File: config.mk
export PLATFORM = asap7
export DESIGN_NAME = input_ctrl
export DESIGN_NICKNAME = d
export VERILOG_FILES = /design/src/rtl/input_ctrl_pkg.sv /design/src/rtl/input_debounce.sv /design/src/rtl/input_ctrl.sv
export SDC_FILE = /design/constraint.sdc
export NUM_CORES = 1
export LEC_CHECK = 0
export ABC_AREA = 1
export BUFFER_PORTS_ARGS = -buffer_cell BUFx4_ASAP7_75t_R
export CORE_MARGIN = 2
export CORE_UTILIZATION = 54
export CORNER = TC
export DETAILED_ROUTE_END_ITERATION = 10
export GPL_TIMING_DRIVEN = 0
export HOLD_SLACK_MARGIN = 5.0
export PLACE_DENSITY = 0.73
export SLEW_MARGIN = 20
export SYNTH_ARGS = -nofsm -noshare
export SYNTH_HDL_FRONTEND = slang
export SYNTH_SLANG_ARGS = --single-unit
export TNS_END_PERCENT = 100
File: constraint.sdc
# times in ps, capacitances in fF
create_clock -name sysclk -period 598 [get_ports sysclk]
set_input_delay 29.9 -clock sysclk [delete_from_list [all_inputs] [get_ports sysclk]]
set_output_delay 29.9 -clock sysclk [all_outputs]
set_load 5 [all_outputs]
File: src/rtl/input_ctrl_pkg.sv
// Shared widths, defaults and button bit positions for the front-panel input controller.
package input_ctrl_pkg;

    // Stable cycles required before a level is accepted: 10 ms at 50 MHz.
    localparam int DEFAULT_DEBOUNCE_CYCLES = 500000;

    // Button bit positions on the 4-button board.
    localparam int BTN_EAST  = 3;
    localparam int BTN_WEST  = 2;
    localparam int BTN_NORTH = 1;
    localparam int BTN_SOUTH = 0;

    // Width of the function index; at least one bit even for a single function.
    function automatic int idx_width(input int num_funcs);
        return (num_funcs > 1) ? $clog2(num_funcs) : 1;
    endfunction

    // Width of one per-function instruction slice: switches above buttons.
    function automatic int instr_width(input int num_sws, input int num_btns);
        return num_sws + num_btns;
    endfunction

    // Debounce counter width, wide enough to hold DEBOUNCE_CYCLES.
    function automatic int cnt_width(input int debounce_cycles);
        return $clog2(debounce_cycles + 1);
    endfunction

endpackage

File: src/rtl/input_debounce.sv
// One raw asynchronous input: 2-flop synchroniser, debounce cell and rising-edge detector.
module input_debounce
    import input_ctrl_pkg::*;
#(
    parameter int DEBOUNCE_CYCLES = DEFAULT_DEBOUNCE_CYCLES
) (
    input  logic sysclk,
    input  logic reset_n,
    input  logic raw,
    output logic level,
    output logic rise
);

    localparam int CNT_W = cnt_width(DEBOUNCE_CYCLES);
    localparam logic [CNT_W-1:0] CNT_LAST = CNT_W'(DEBOUNCE_CYCLES - 1);

    logic             sync_meta;
    logic             sync_out;
    logic             q;
    logic             q_d;
    logic [CNT_W-1:0] cnt;

    // Two-flop synchroniser bringing the raw pin into the sysclk domain.
    always_ff @(posedge sysclk or negedge reset_n) begin
        if (!reset_n) begin
            sync_meta <= 1'b0;
            sync_out  <= 1'b0;
        end else begin
            sync_meta <= raw;
            sync_out  <= sync_meta;
        end
    end

    // Accept a new level only after it differs from q for DEBOUNCE_CYCLES consecutive cycles.
    always_ff @(posedge sysclk or negedge reset_n) begin
        if (!reset_n) begin
            q   <= 1'b0;
            cnt <= '0;
        end else if (sync_out == q) begin
            cnt <= '0;
        end else if (cnt == CNT_LAST) begin
            q   <= sync_out;
            cnt <= '0;
        end else begin
            cnt <= cnt + CNT_W'(1);
        end
    end

    // Delayed copy of the debounced level for rising-edge detection.
    always_ff @(posedge sysclk or negedge reset_n) begin
        if (!reset_n) begin
            q_d <= 1'b0;
        end else begin
            q_d <= q;
        end
    end

    assign level = q;
    assign rise  = q & ~q_d;

endmodule

File: src/rtl/input_ctrl.sv
// Front-panel input controller: debounces buttons, switches and the function-select
// button, steps a wrapping function index and routes controls to the active slice.
module input_ctrl
    import input_ctrl_pkg::*;
#(
    parameter int NUM_FUNCS       = 3,
    parameter int NUM_BTNS        = 4,
    parameter int NUM_SWS         = 4,
    parameter int DEBOUNCE_CYCLES = DEFAULT_DEBOUNCE_CYCLES,
    parameter int INIT_FUNC       = 0,
    localparam int IDX_W          = idx_width(NUM_FUNCS),
    localparam int INSTR_W        = instr_width(NUM_SWS, NUM_BTNS)
) (
    input  logic                         sysclk,
    input  logic                         reset_n,
    input  logic [NUM_BTNS-1:0]          btn_in,
    input  logic [NUM_SWS-1:0]           sw_in,
    input  logic                         change_in,
    output logic [IDX_W-1:0]             func_index,
    output logic                         func_changed,
    output logic [NUM_BTNS-1:0]          btn_level,
    output logic [NUM_BTNS-1:0]          btn_press,
    output logic                         soft_reset,
    output logic [NUM_FUNCS*INSTR_W-1:0] instr
);

    localparam int NUM_IN = NUM_BTNS + NUM_SWS + 1;

    logic [NUM_IN-1:0]            raw_all;
    logic [NUM_IN-1:0]            level_all;
    logic [NUM_IN-1:0]            rise_all;

    logic [NUM_BTNS-1:0]          btn_q;
    logic [NUM_BTNS-1:0]          btn_rise;
    logic [NUM_SWS-1:0]           sw_q;
    logic [NUM_SWS-1:0]           sw_rise_unused;
    logic                         change_level_unused;
    logic                         change_rise;

    logic [IDX_W-1:0]             idx_next;
    logic [NUM_FUNCS*INSTR_W-1:0] instr_next;

    // Change button on top, switches in the middle, buttons at the bottom.
    assign raw_all = {change_in, sw_in, btn_in};

    for (genvar g = 0; g < NUM_IN; g++) begin : g_debounce
        input_debounce #(
            .DEBOUNCE_CYCLES(DEBOUNCE_CYCLES)
        ) u_debounce (
            .sysclk (sysclk),
            .reset_n(reset_n),
            .raw    (raw_all[g]),
            .level  (level_all[g]),
            .rise   (rise_all[g])
        );
    end

    assign {change_level_unused, sw_q, btn_q}  = level_all;
    assign {change_rise, sw_rise_unused, btn_rise} = rise_all;

    // Next function index and the instruction bus routed to that index only.
    always_comb begin
        idx_next   = func_index;
        instr_next = '0;
        if (change_rise) begin
            idx_next = (func_index == IDX_W'(NUM_FUNCS - 1)) ? '0 : func_index + IDX_W'(1);
        end
        for (int k = 0; k < NUM_FUNCS; k++) begin
            if (idx_next == IDX_W'(k)) begin
                instr_next[k*INSTR_W +: INSTR_W] = {sw_q, btn_q};
            end
        end
    end

    // Output register: every output updates together on sysclk.
    always_ff @(posedge sysclk or negedge reset_n) begin
        if (!reset_n) begin
            func_index   <= IDX_W'(INIT_FUNC);
            func_changed <= 1'b0;
            btn_level    <= '0;
            btn_press    <= '0;
            soft_reset   <= 1'b0;
            instr        <= '0;
        end else begin
            func_index   <= idx_next;
            func_changed <= change_rise;
            btn_level    <= btn_q;
            btn_press    <= btn_rise;
            soft_reset   <= sw_q[0];
            instr        <= instr_next;
        end
    end

endmodule
Word level (Yosys, flattened, before mapping)
Cells that the tools add are included.

Muxes and demuxes: 23. Equality and inequality tests: 21. Bitwise logic cells: 19. Add/subtract/negate cells: 10. Reductions and logical operators: 10.

Operators with widths (number): $mux 19 (18); $add 19x1->19 const B (9); $eq 19x19->1 const B (9); $mux 8 (3); $reduce_and 2->1 (9); $not 1->1 (14); $eq 1x1->1 (9); $and 1x1->1 (5); $eq 2x2->1 const B (2); $mux 2 (2); $add 2x1->2 const B (1); $eq 2x1->1 const B (1); $logic_not 2->1 (1).

Word-level logic and storage cells: 130. Flip-flop bits (word level): 239. Input port bits: 11. Output and inout port bits: 36.

Logic depth before layout (Yosys ltp)
Gate-level depths: netlist (run 1).

Word-level depth: 5. Mapped depth: 8. Depth with buffers taken out: 7.

Cells and area by module
From an unflattened synthesis (run 1), not the netlist that was laid out.

Cells, all modules: 1415. Area total of the unflattened synthesis: 198.303 um2.

Modules (own cells, without submodules): input_debounce (area each 19.843 um2, cells each 144, instances 9, sequential area each 8.719 um2); input_ctrl (area each 19.712 um2, cells each 119, instances 1, sequential area each 13.647 um2).

Least setup slack after synthesis (run 1)
Ideal clock, no wire load.

Path type: reg2reg. Start point: register g_debounce[4].u_debounce.cnt[5]. End point: register g_debounce[4].u_debounce.cnt[15]. Data arrival time: 225.4 ps. Path slack: 344.9 ps. Library setup time: 27.7 ps. Buffers on the path: 0. Stages on the path, launching flop included: 7. Data required time: 570.3 ps. Period minus slack after synthesis: 253.1 ps. Cells stage by stage: DFFASRHQNx1 -> NOR2x1 -> NAND2x1 -> NOR2x1 -> NAND2x1 -> NOR2x1 -> NOR3x1.

Longest elaborated chain between the ends: 3. Elaborated cells on any way between the ends: 4. Those cells by class: add/sub: 1; eq/ne: 1; mux: 2.

Ends and longest elaborated chain: from (decl) (line input_debounce.sv:21) `logic [CNT_W-1:0] cnt;`; from (signal assigned) (line input_debounce.sv:45) `cnt <= cnt + CNT_W'(1);`; $add 19x1->19 / $eq 19x19->1 (equally long branches) (line input_debounce.sv:45, input_debounce.sv:41); $mux 19 * (line input_debounce.sv:41) `end else if (cnt == CNT_LAST) begin`; $mux 19 * (line input_debounce.sv:39) `end else if (sync_out == q) begin`.

Every way passes the cells marked *; elsewhere a longest branch is shown, timed or not. A chain may end at the register's enable or synchronous reset.

Worst setup path in the final report (run 1)
Start point: register g_debounce[5].u_debounce.cnt[5]. End point: register g_debounce[5].u_debounce.cnt[14].

Longest elaborated chain between the ends: 3. Elaborated cells on any way between the ends: 4. Those cells by class: add/sub: 1; eq/ne: 1; mux: 2.

Ends and longest elaborated chain (line): from (decl) (input_debounce.sv:21); from (signal assigned) (input_debounce.sv:45); $add 19x1->19 / $eq 19x19->1 (equally long branches) (input_debounce.sv:45, input_debounce.sv:41); $mux 19 * (input_debounce.sv:41); $mux 19 * (input_debounce.sv:39).

Marked as above.

==> results of run 1 <==
## through the flow
step / hold WS [ps] / instance area, µm²
after global routing: 13.3 / 219
final: 12.8 / 219
after floorplan: 8.74 / 199
after CTS: 15.8 / 219
after global placement: 42.4 / 208
after detailed placement: 38.6 / 209
## cells in the final DEF (no fill, tap or decap)
cell,n
NAND3x1,32
INVx5,1
NOR3x1,29
BUFx8,31
NAND2x2,14
BUFx2,81
AOI211x1,1
BUFx3,2
XOR2x2,26
INVx2,2
XNOR2x2,1
OR3x1,18
INVx4,3
AND4x1,4
OA211x2,2
OR4x1,5
NAND2x1,194
NOR2x2,7
OAI21x1,60
INVx1,202
OR2x2,5
BUFx4,48
BUFx24,2
AND3x1,97
AOI21x1,62
DFFASRHQNx1,235
TIEHIx1,235
BUFx10,4
AND2x2,52
NOR2x1,227
AO21x1,30
OA21x2,12
## cell families after synthesis
kind of cell	count (synthesis)	share of synthesized area, %
AND/OR/NAND/NOR	684	34.8
flip-flops	235	47.2
buffers and inverters	234	5.95
AO/OA/AOI/OAI	167	9.79
XOR/XNOR	27	2.29
other	1	0.0232
## metal layers
metal	track usage [%]	up-vias	part of all wire, %
M2	17.0	6633	40
M3	15.1	417	51
M4	1.78	70	7.2
M7	0	-	0
M6	0	0	0
M1	-	4675	-
M5	1.06	0	2.2
## area by class of cell
cell class              count  area share [%]
multi-input cells         878            40.4
clock buffers              44            3.08
flip-flops and latches    235            40.6
tie cells                 235            4.69
repair buffers             98            4.30
inverters                 208            4.25
well taps                 136            1.81
plain buffers              26           0.878
## registers in the layout, indices dropped and copies added (netlist names)
name / cells
instr: 24
soft_reset: 1
btn_press: 4
g_debounce.u_debounce.level: 9
func_changed: 1
g_debounce.u_debounce.sync_out: 9
g_debounce.u_debounce.sync_meta: 9
btn_level: 4
g_debounce.u_debounce.q_d: 1
g_debounce.u_debounce.cnt: 171
func_index: 2
## final timing paths
check	cells after the start	slack, ps	end
setup reg to reg	6	323	g_debounce[5].u_debounce.cnt[14]
hold reg to reg	1	41	g_debounce[8].u_debounce.sync_out
setup / recovery	6	323	g_debounce[5].u_debounce.cnt[14]
max in group asynchronous	7	412	g_debounce[5].u_debounce.cnt[12]
hold / removal	6	13	g_debounce[2].u_debounce.cnt[13]
min in group sysclk	6	22	g_debounce[8].u_debounce.sync_meta
## where the power goes
group	total [µW]	switching, µW	internal, µW
logic	50.3	34.7	15.5
clock network	368	157	211
registers	278	5.47	273
## worst register-to-register path, stage delays in order (launching register included)
cell	delay [ps]
DFFASRHQNx1	76
NOR2x1	27
NAND2x1	39
NOR2x2	32
NAND2x1	35
NOR2x1	27
NOR3x1	17
==> flow_summary.yaml, run 1 <==
status:
  status: "finished, final reports clean"
pwr:
  power-per-cell-area_nw_per_um2: 3180
  total_power_uw: 697
  leakagePower_uw: 0.147
  irDropWorstVdd_mv: 1.61
timing:
  rsz0062_at_grt: "no"
  fin_ws_ps: 323
  finalCritPeriodShare_pct: 46.0
  fin_crit_ps: 275
  setup_tns_ps: 0
  worstMarginPinSlew_ps: 228
  max_clock_freq_ghz: 3.64
  timing.final.max_slew_violations: 0
  clock_skew_ps: 7.37
  setup_viol: 0
  slew-limit-headroom_pct: 28.8
  hold_viol: 0
clock_tree:
  clock_path_buffers: 3
  cts_root_buffer: "BUFx4"
  insertion_delay_ps: 101
  cts.clk_slew.worst_paths_ps: 16
  cts_tree: "done"
  ctsHtreeMaxLevel: 1
  postCtsSetupRepairBufs: 0
  cts_made_buffers: 29
  hold_buffers: 50
  cts.sinks: 235
layout:
  antenna_cells: 0
  stdcell_count: 1860
  final_util_pct: 64.1
  nets: 1722
  regArea_um2: 89.1
  nFillCells: 1905
  multi_input_area_um2: 88.5
  syn_to_final_growth_pct: 16.1
  drive_gt1_share_pct: 17.0
worst_setup_path:
  critPathRequiredTime_ps: 676
  cp_slowest_cell: "DFFASRHQNx1"
  end_kind: "flop"
  crit_chain: "NOR2x1, NAND2x1, NOR2x2, NAND2x1, NOR2x1, NOR3x1"
  rr_startpoint: "g_debounce[5].u_debounce.cnt[5]"
  arrival_ps: 353
  cp.buffers_inverters: 0
  setup.worst_path.start: "g_debounce[5].u_debounce.cnt[5]"
  crit_family: "simple AND/OR/NAND/NOR gates"
  worstSetupPathType: "flop to flop"
  critPathMaxStageDelay_ps: 76
  start_kind: "flop"
  path_max_fanout: 5
yosys:
  synth_common_cells: "DFFASRHQNx1, NOR2x1, INVx1"
  synth.area.top_cells: "DFFASRHQNx1, NOR2x1, NAND2x1, INVx1, AND3x1"
  synth_ff_type: "DFFASRHQNx1"
  ys_async_sr_fraction_pct: 100
  yosysMostFrequentCell: "DFFASRHQNx1"
  ys_warn_count: 1
  seq_area_frac_synth_pct: 47.2
  netlist_area_um2: 189
  ys_ff_latch: 235
  avgSynthCellArea_um2: 0.140
  synthCells: 1348
  synth_cell_types: 28
  yosysTopAreaCell: "DFFASRHQNx1"
  synth_top_area_share_pct: 47.2
floorplan:
  die_x_um: 22.7
  rows: 68
  core_area_um2: 342
  io_pins: 47
  die_area_um2: 515
  start_util_pct: 55.2
  die_h_um: 22.7
global_routing:
  grt_pass1_wl_mm: 5.10
  grt_overflow: 0
  grt_usage_pct: 7.18
  grt_pass1_vias: 11000
  grt_max_degree: 89
route:
  num_vias: 11800
  drtPass1Iterations: 4
  drt-m2-wl_mm: 1.20
  drcViolationCount: 0
  wl_m4_um: 216
  wl_m3_mm: 1.54
  routedWlPerCell_um: 1.62
  drt_iter0_drc: 283
  drt-total-wl_mm: 3.02
  viasPerCell: 6.34
  ant_nets: 0
run:
  maxCapViolCount: 0
placed_design:
  place_congestion: 0.540
  hpwl_mm: 2.18
  dp.cells: 1766
  pre_cts_slack_ps: 325
  io_buffers: 46
min_path:
  hold_class: "primary input to async pin"
Note: power is estimated with default switching activity, not from simulation.
==> run 2, diff against run 1 <==
- ABC_AREA: 1 -> 0
- PLACE_DENSITY: 0.73 -> 0.76
- clock period: 598 -> 240 ps (I/O delays scaled with it)
==> run 2 against run 1 <==
Net effect: the flow now finishes with violations (setup timing); hold slack better by 4.4 ps; count of clock-buffer cells in the layout rose by 4; via count fell by 4.7%; sequential share of layout area increased by 1.7 points; area after synthesis decreased by 13%; first-iteration DRC count rose by 14%; sequential power is 150% higher; setup slack worse by 360 ps; clock power grew to 2.7 times the previous value; synthesized cell count fell by 23%; cell count down 9.8%; critical path type unchanged; critical endpoint is now g_debounce[2].u_debounce.cnt[16]; largest cell class unchanged.
==> flow_summary.yaml, run 2 <==
worst_setup_path:
  crit_family: "simple AND/OR/NAND/NOR gates"
  start_kind: "flop"
  critPathRequiredTime_ps: 321
  critPathMaxStageDelay_ps: 62
  crit_top_cell: "BUFx6f"
  arrival_ps: 357
  end_kind: "flop"
  crit_chain: "OR5x1, BUFx6f, OR4x1, BUFx6f, BUFx6f, OAI21x1, OA211x2"
  cp_slowest_cell: "DFFASRHQNx1"
  cp.buffers_inverters: 3
  worstSetupPathType: "flop to flop"
  path_max_fanout: 4
layout:
  largest_register_ffs: 171
  nets: 1543
  drive_gt1_share_pct: 32.5
  top_register: "g_debounce.u_debounce.cnt"
  nFillCells: 1466
  antenna_cells: 0
  top_regs: "g_debounce.u_debounce.cnt x171, instr x24"
  stdcell_area_um2: 211
  layout_common_cells: "DFFASRHQNx1, TIEHIx1, INVx1"
  syn_to_final_growth_pct: 28.3
placed_design:
  placed_area_um2: 185
  hpwl_mm: 1.86
  place_congestion: 0.524
  io_buffers: 46
min_path:
  hold_class: "primary input to async pin"
route:
  ant_nets: 0
  drcViolationCount: 0
  num_vias: 11200
  drt-total-wl_mm: 2.93
  viasPerCell: 6.70
  drt_iter0_drc: 323
  drtPass1Iterations: 4
  routedWlPerCell_um: 1.74
status:
  status: "complete, but fails checks"
  violations: "setup timing"
floorplan:
  io_pins: 47
  die_x_um: 21.4
  core_area_um2: 295
  rows: 63
  die_area_um2: 459
  start_util_pct: 55.6
  die_h_um: 21.4
clock_tree:
  cts_tree: "done"
  insertion_delay_ps: 101
  ctsHtreeMaxLevel: 1
  cts.sinks: 235
  clock_path_buffers: 3
  cts.clk_slew.worst_paths_ps: 16
  cts_root_buffer: "BUFx4"
  cts_made_buffers: 28
timing:
  hold_viol: 0
  fin_ws_ps: -36.1
  setup_viol: 117
  max_clock_freq_ghz: 3.62
  clock_skew_ps: 7.44
  finalCritPeriodShare_pct: 115
  worstMarginPinSlew_ps: 157
  slew-limit-headroom_pct: 50.9
  rsz0062_at_grt: "yes"
  fin_crit_ps: 276
  timing.final.max_slew_violations: 0
  setup_tns_ps: -1923
yosys:
  synth_cell_types: 29
  synth_common_cells: "DFFASRHQNx1, INVx1, AND3x1"
  yosysMostFrequentCell: "DFFASRHQNx1"
  synth.area.top_cells: "DFFASRHQNx1, AND3x1, OR3x1, OAI21x1, NAND2x1"
  netlist_area_um2: 164
  ys_async_sr_fraction_pct: 100
  synthCells: 1035
  seq_area_frac_synth_pct: 54.3
  synth_top_area_share_pct: 54.3
  synth_ff_type: "DFFASRHQNx1"
  avgSynthCellArea_um2: 0.159
  ys_warn_count: 1
  ys_ff_latch: 235
  yosysTopAreaCell: "DFFASRHQNx1"
pwr:
  intPower_uw: 1350
  p_sw_uw: 504
  leakagePower_uw: 0.169
  irDropWorstVdd_mv: 4.57
  seq_power_share_pct: 37.3
  power-per-cell-area_nw_per_um2: 8800
  p_comb_share_pct: 8.6
  pwr-share-clk_pct: 54.2
  swShare_pct: 27.2
global_routing:
  grt_pass1_vias: 10400
  grt_overflow: 0
  grt_max_degree: 86
  grt_usage_pct: 7.60
  grt_pass1_wl_mm: 4.86
run:
  maxCapViolCount: 0
run 2: changes by cell type after synthesis, moves of 28 or more:
cell / change
NOR2x1: -194
NAND2x1: -127
INVx1: -77
OR3x1: +61
AOI21x1: -53
OR4x1: +46
NAND3x1: -29
OR2x2: +28
run 2: layout make-up:
type                    instances  area [µm²]  share of cell area (%)
plain buffers                  32        3.51                    1.67
multi-input cells             637        67.8                    32.2
flip-flops and latches        235        89.1                    42.3
clock inverters                 1      0.0729                  0.0346
well taps                     126        3.67                    1.74
inverters                     125        5.51                    2.62
tie cells                     235        10.3                    4.88
clock buffers                  48        7.61                    3.61
repair buffers                238        23.0                    10.9
run 2: cell families (layout without fill, tap and decap cells):
group,Yosys count,in the layout,synth area share [%]
AND/OR/NAND/NOR,472,472,27.0
flip-flops,235,235,54.3
buffers and inverters,162,444,5.18
AO/OA/AOI/OAI,123,123,9.39
XOR/XNOR,42,42,4.11
other,1,235,0.0267
run 2: per-layer routing:
metal	up-vias	track usage [%]	wire length, µm
M1	4290	-	-
M2	6360	17.9	1080
M3	523	16.2	1540
M4	69	1.52	235
M5	0	1.36	65
M6	0	0	0
M7	-	0	0
run 2: timing repair:
| action | CTS | global route |
|---|---|---|
| endpoints found under the hold margin | 161 | 0 |
| setup buffers | 102 | 26 |
| gates cloned | 4 | 0 |
| setup endpoints to repair | 150 | 147 |
| hold buffers | 61 | 0 |
| pin swaps | 58 | 46 |
run 2: through the flow:
step | std cells | worst slack [ps] | hold slack [ps] | utilization, % | power [µW]
after floorplan | 1269 | -47.6 | -9.16 | - | 783
final | 1677 | -36.1 | 17.2 | 71.4 | 1850
after global placement | 1441 | -58.8 | 24.6 | 62.3 | 816
after global routing | 1677 | -41.9 | 14.2 | 71.4 | 1910
after CTS | 1658 | -37.4 | 16.4 | 70.4 | 1850
after detailed placement | 1443 | -61.0 | 23.1 | 62.6 | 822
run 2: tightest hold or removal path, delay by kind of cell:
kind                   cells  cell delay, ps
buffers and inverters      7             127
run 2: path summary, 6_finish.rpt:
path	startpoint	endpoint	slack, ps	depth (start not counted)
max	g_debounce[2].u_debounce.cnt[4]	g_debounce[2].u_debounce.cnt[16]	-36	7
min	reset_n	g_debounce[2].u_debounce.cnt[11]	17	7
max reg2reg	g_debounce[2].u_debounce.cnt[4]	g_debounce[2].u_debounce.cnt[16]	-36	7
min reg2reg	g_debounce[8].u_debounce.sync_meta	g_debounce[8].u_debounce.sync_out	43	1
max in group asynchronous	reset_n	g_debounce[0].u_debounce.sync_out	64	9
min in group sysclk	sw_in[3]	g_debounce[7].u_debounce.sync_meta	21	7
run 2: power by group through the flow:
stage | Clock [µW] | Sequential (µW) | Combinational (µW)
after floorplan | 0 | 713 | 70.4
after global placement | 0 | 715 | 101
after detailed placement | 0 | 715 | 107
after CTS | 1010 | 690 | 151
after global routing | 1050 | 690 | 168
final | 1000 | 690 | 159
==> run 3, diff against run 2 <==
- PLACE_DENSITY: 0.76 -> unset
- PLACE_DENSITY_LB_ADDON: unset -> 0.05
==> run 3 against run 2 <==
Net effect: the run still ends with setup timing unresolved; clock skew is 0.83 ps higher; clock power hardly changed; register-to-register slack improved by 4 ps; critical endpoint is now g_debounce[4].u_debounce.level; highest routed layer unchanged.
==> flow_summary.yaml, run 3 (synthesis results as in run 2) <==
clock_tree:
  cts_made_buffers: 28
  cts_root_buffer: "BUFx4"
  cts_tree: "done"
  ctsHtreeMaxLevel: 1
  clock_path_buffers: 3
  insertion_delay_ps: 101
  cts.sinks: 235
  cts.clk_slew.worst_paths_ps: 16
pwr:
  total_power_uw: 1860
  leakagePower_uw: 0.169
  irDropWorstVdd_mv: 3.90
  power-per-cell-area_nw_per_um2: 8840
timing:
  timing.final.max_slew_violations: 0
  max_clock_freq_ghz: 3.68
  finalCritPeriodShare_pct: 113
  slew-limit-headroom_pct: 63.9
  setup_viol: 112
  rsz0062_at_grt: "yes"
  hold_viol: 0
  clock_skew_ps: 8.27
  worstMarginPinSlew_ps: 116
  fin_crit_ps: 272
  fin_ws_ps: -31.9
route:
  ant_nets: 0
  drtPass1Iterations: 4
  drt-total-wl_mm: 2.90
  num_vias: 11100
  routedWlPerCell_um: 1.73
  viasPerCell: 6.60
  drt_iter0_drc: 286
  drcViolationCount: 0
layout:
  layout_common_cells: "DFFASRHQNx1, TIEHIx1, INVx1"
  top_register: "g_debounce.u_debounce.cnt"
  nets: 1540
  largest_register_ffs: 171
  stdcell_area_um2: 211
  stdcell_count: 1676
  nFillCells: 1497
  top_regs: "g_debounce.u_debounce.cnt x171, instr x24"
  syn_to_final_growth_pct: 28.3
  drive_gt1_share_pct: 32.4
  antenna_cells: 0
worst_setup_path:
  cp_slowest_cell: "DFFASRHQNx1"
  crit_top_cell: "OR5x1"
  path_max_fanout: 5
  arrival_ps: 365
  end_kind: "flop"
  worstSetupPathType: "flop to flop"
  critPathMaxStageDelay_ps: 64
  critPathRequiredTime_ps: 333
  start_kind: "flop"
  crit_chain: "OR5x1, BUFx6f, OR5x1, BUFx3, OR4x2, OA21x2"
floorplan:
  rows: 63
  core_area_um2: 295
  die_x_um: 21.4
  die_area_um2: 459
  die_h_um: 21.4
  io_pins: 47
  start_util_pct: 55.6
global_routing:
  grt_usage_pct: 7.58
  grt_pass1_vias: 10200
  grt_pass1_wl_mm: 4.82
  grt_overflow: 0
  grt_max_degree: 88
placed_design:
  placed_area_um2: 185
  io_buffers: 46
  hpwl_mm: 1.83
  place_congestion: 0.538
  dp.cells: 1444
min_path:
  hold_class: "primary input to flop"
status:
  violations: "setup timing"
  status: "complete, but fails checks"
run:
  maxCapViolCount: 0
-- run 3: cell types whose count changed in the layout (fill, tap and decap cells not counted), sizes merged --
cell and delta:
INV -1
-- run 3: timing repair --
item | CTS | global route
setup buffers | 95 | 27
cloned | 3 | 1
gates resized for setup | 44 | 27
pin swaps | 68 | 45
hold buffers | 58 | 4
endpoints found under the setup margin | 149 | 212
endpoints found under the hold margin | 157 | 48
-- run 3: metal layers --
metal	vias to the layer above	part of all wire (%)	routed length [µm]	GRT usage, %
M1	4286	-	-	-
M2	6216	37	1080	17.7
M3	487	52	1510	16.3
M4	68	7.9	229	1.61
M5	0	2.4	70	1.31
M6	0	0	0	0
M7	-	0	0	0
-- run 3: power breakdown --
part	internal, µW	switching (µW)	total [µW]
Combinational	67.0	89.5	157
Clock	613	402	1020
Sequential	681	8.70	690
-- run 3: area by class of cell --
type	instances	area (µm²)	area share (%)
clock buffer	51	7.86	3.73
sequential	235	89.1	42.3
tap	126	3.67	1.75
multi-input combinational	637	67.6	32.1
inverter	125	5.50	2.61
buffer	33	3.59	1.70
tie	235	10.3	4.88
timing repair buffer	234	22.9	10.9
-- run 3: worst paths after layout --
| check | from | end | slack [ps] | cells after the start |
|---|---|---|---|---|
| min in group asynchronous | reset_n | g_debounce[2].u_debounce.cnt[18] | 24 | 8 |
| min | sw_in[2] | g_debounce[6].u_debounce.sync_meta | 22 | 7 |
| max | g_debounce[4].u_debounce.cnt[3] | g_debounce[4].u_debounce.level | -32 | 6 |
| min reg2reg | g_debounce[1].u_debounce.sync_meta | g_debounce[1].u_debounce.sync_out | 44 | 1 |
| max reg2reg | g_debounce[4].u_debounce.cnt[3] | g_debounce[4].u_debounce.level | -32 | 6 |
| max in group asynchronous | reset_n | g_debounce[0].u_debounce.cnt[4] | 24 | 11 |
-- run 3: per-stage QoR --
step	setup slack, ps	utilization [%]	hold slack [ps]	TNS (ps)
2_1_floorplan	-47.6	-	-9.16	-1769
3_3_place_gp	-61.1	62.3	24.5	-4014
3_5_place_dp	-62.1	62.8	21.4	-3384
4_1_cts	-43.2	70.5	15.4	-2150
5_1_grt	-37.6	71.4	14.8	-2536
6_report	-31.9	71.4	22.0	-1841
-- run 3: critical path, delay by kind of cell (launching register included) --
kind                   cells  cell delay (ps)
flip-flops                 1               64
AO/OA/AOI/OAI              1               18
AND/OR/NAND/NOR            3              136
buffers and inverters      2               47
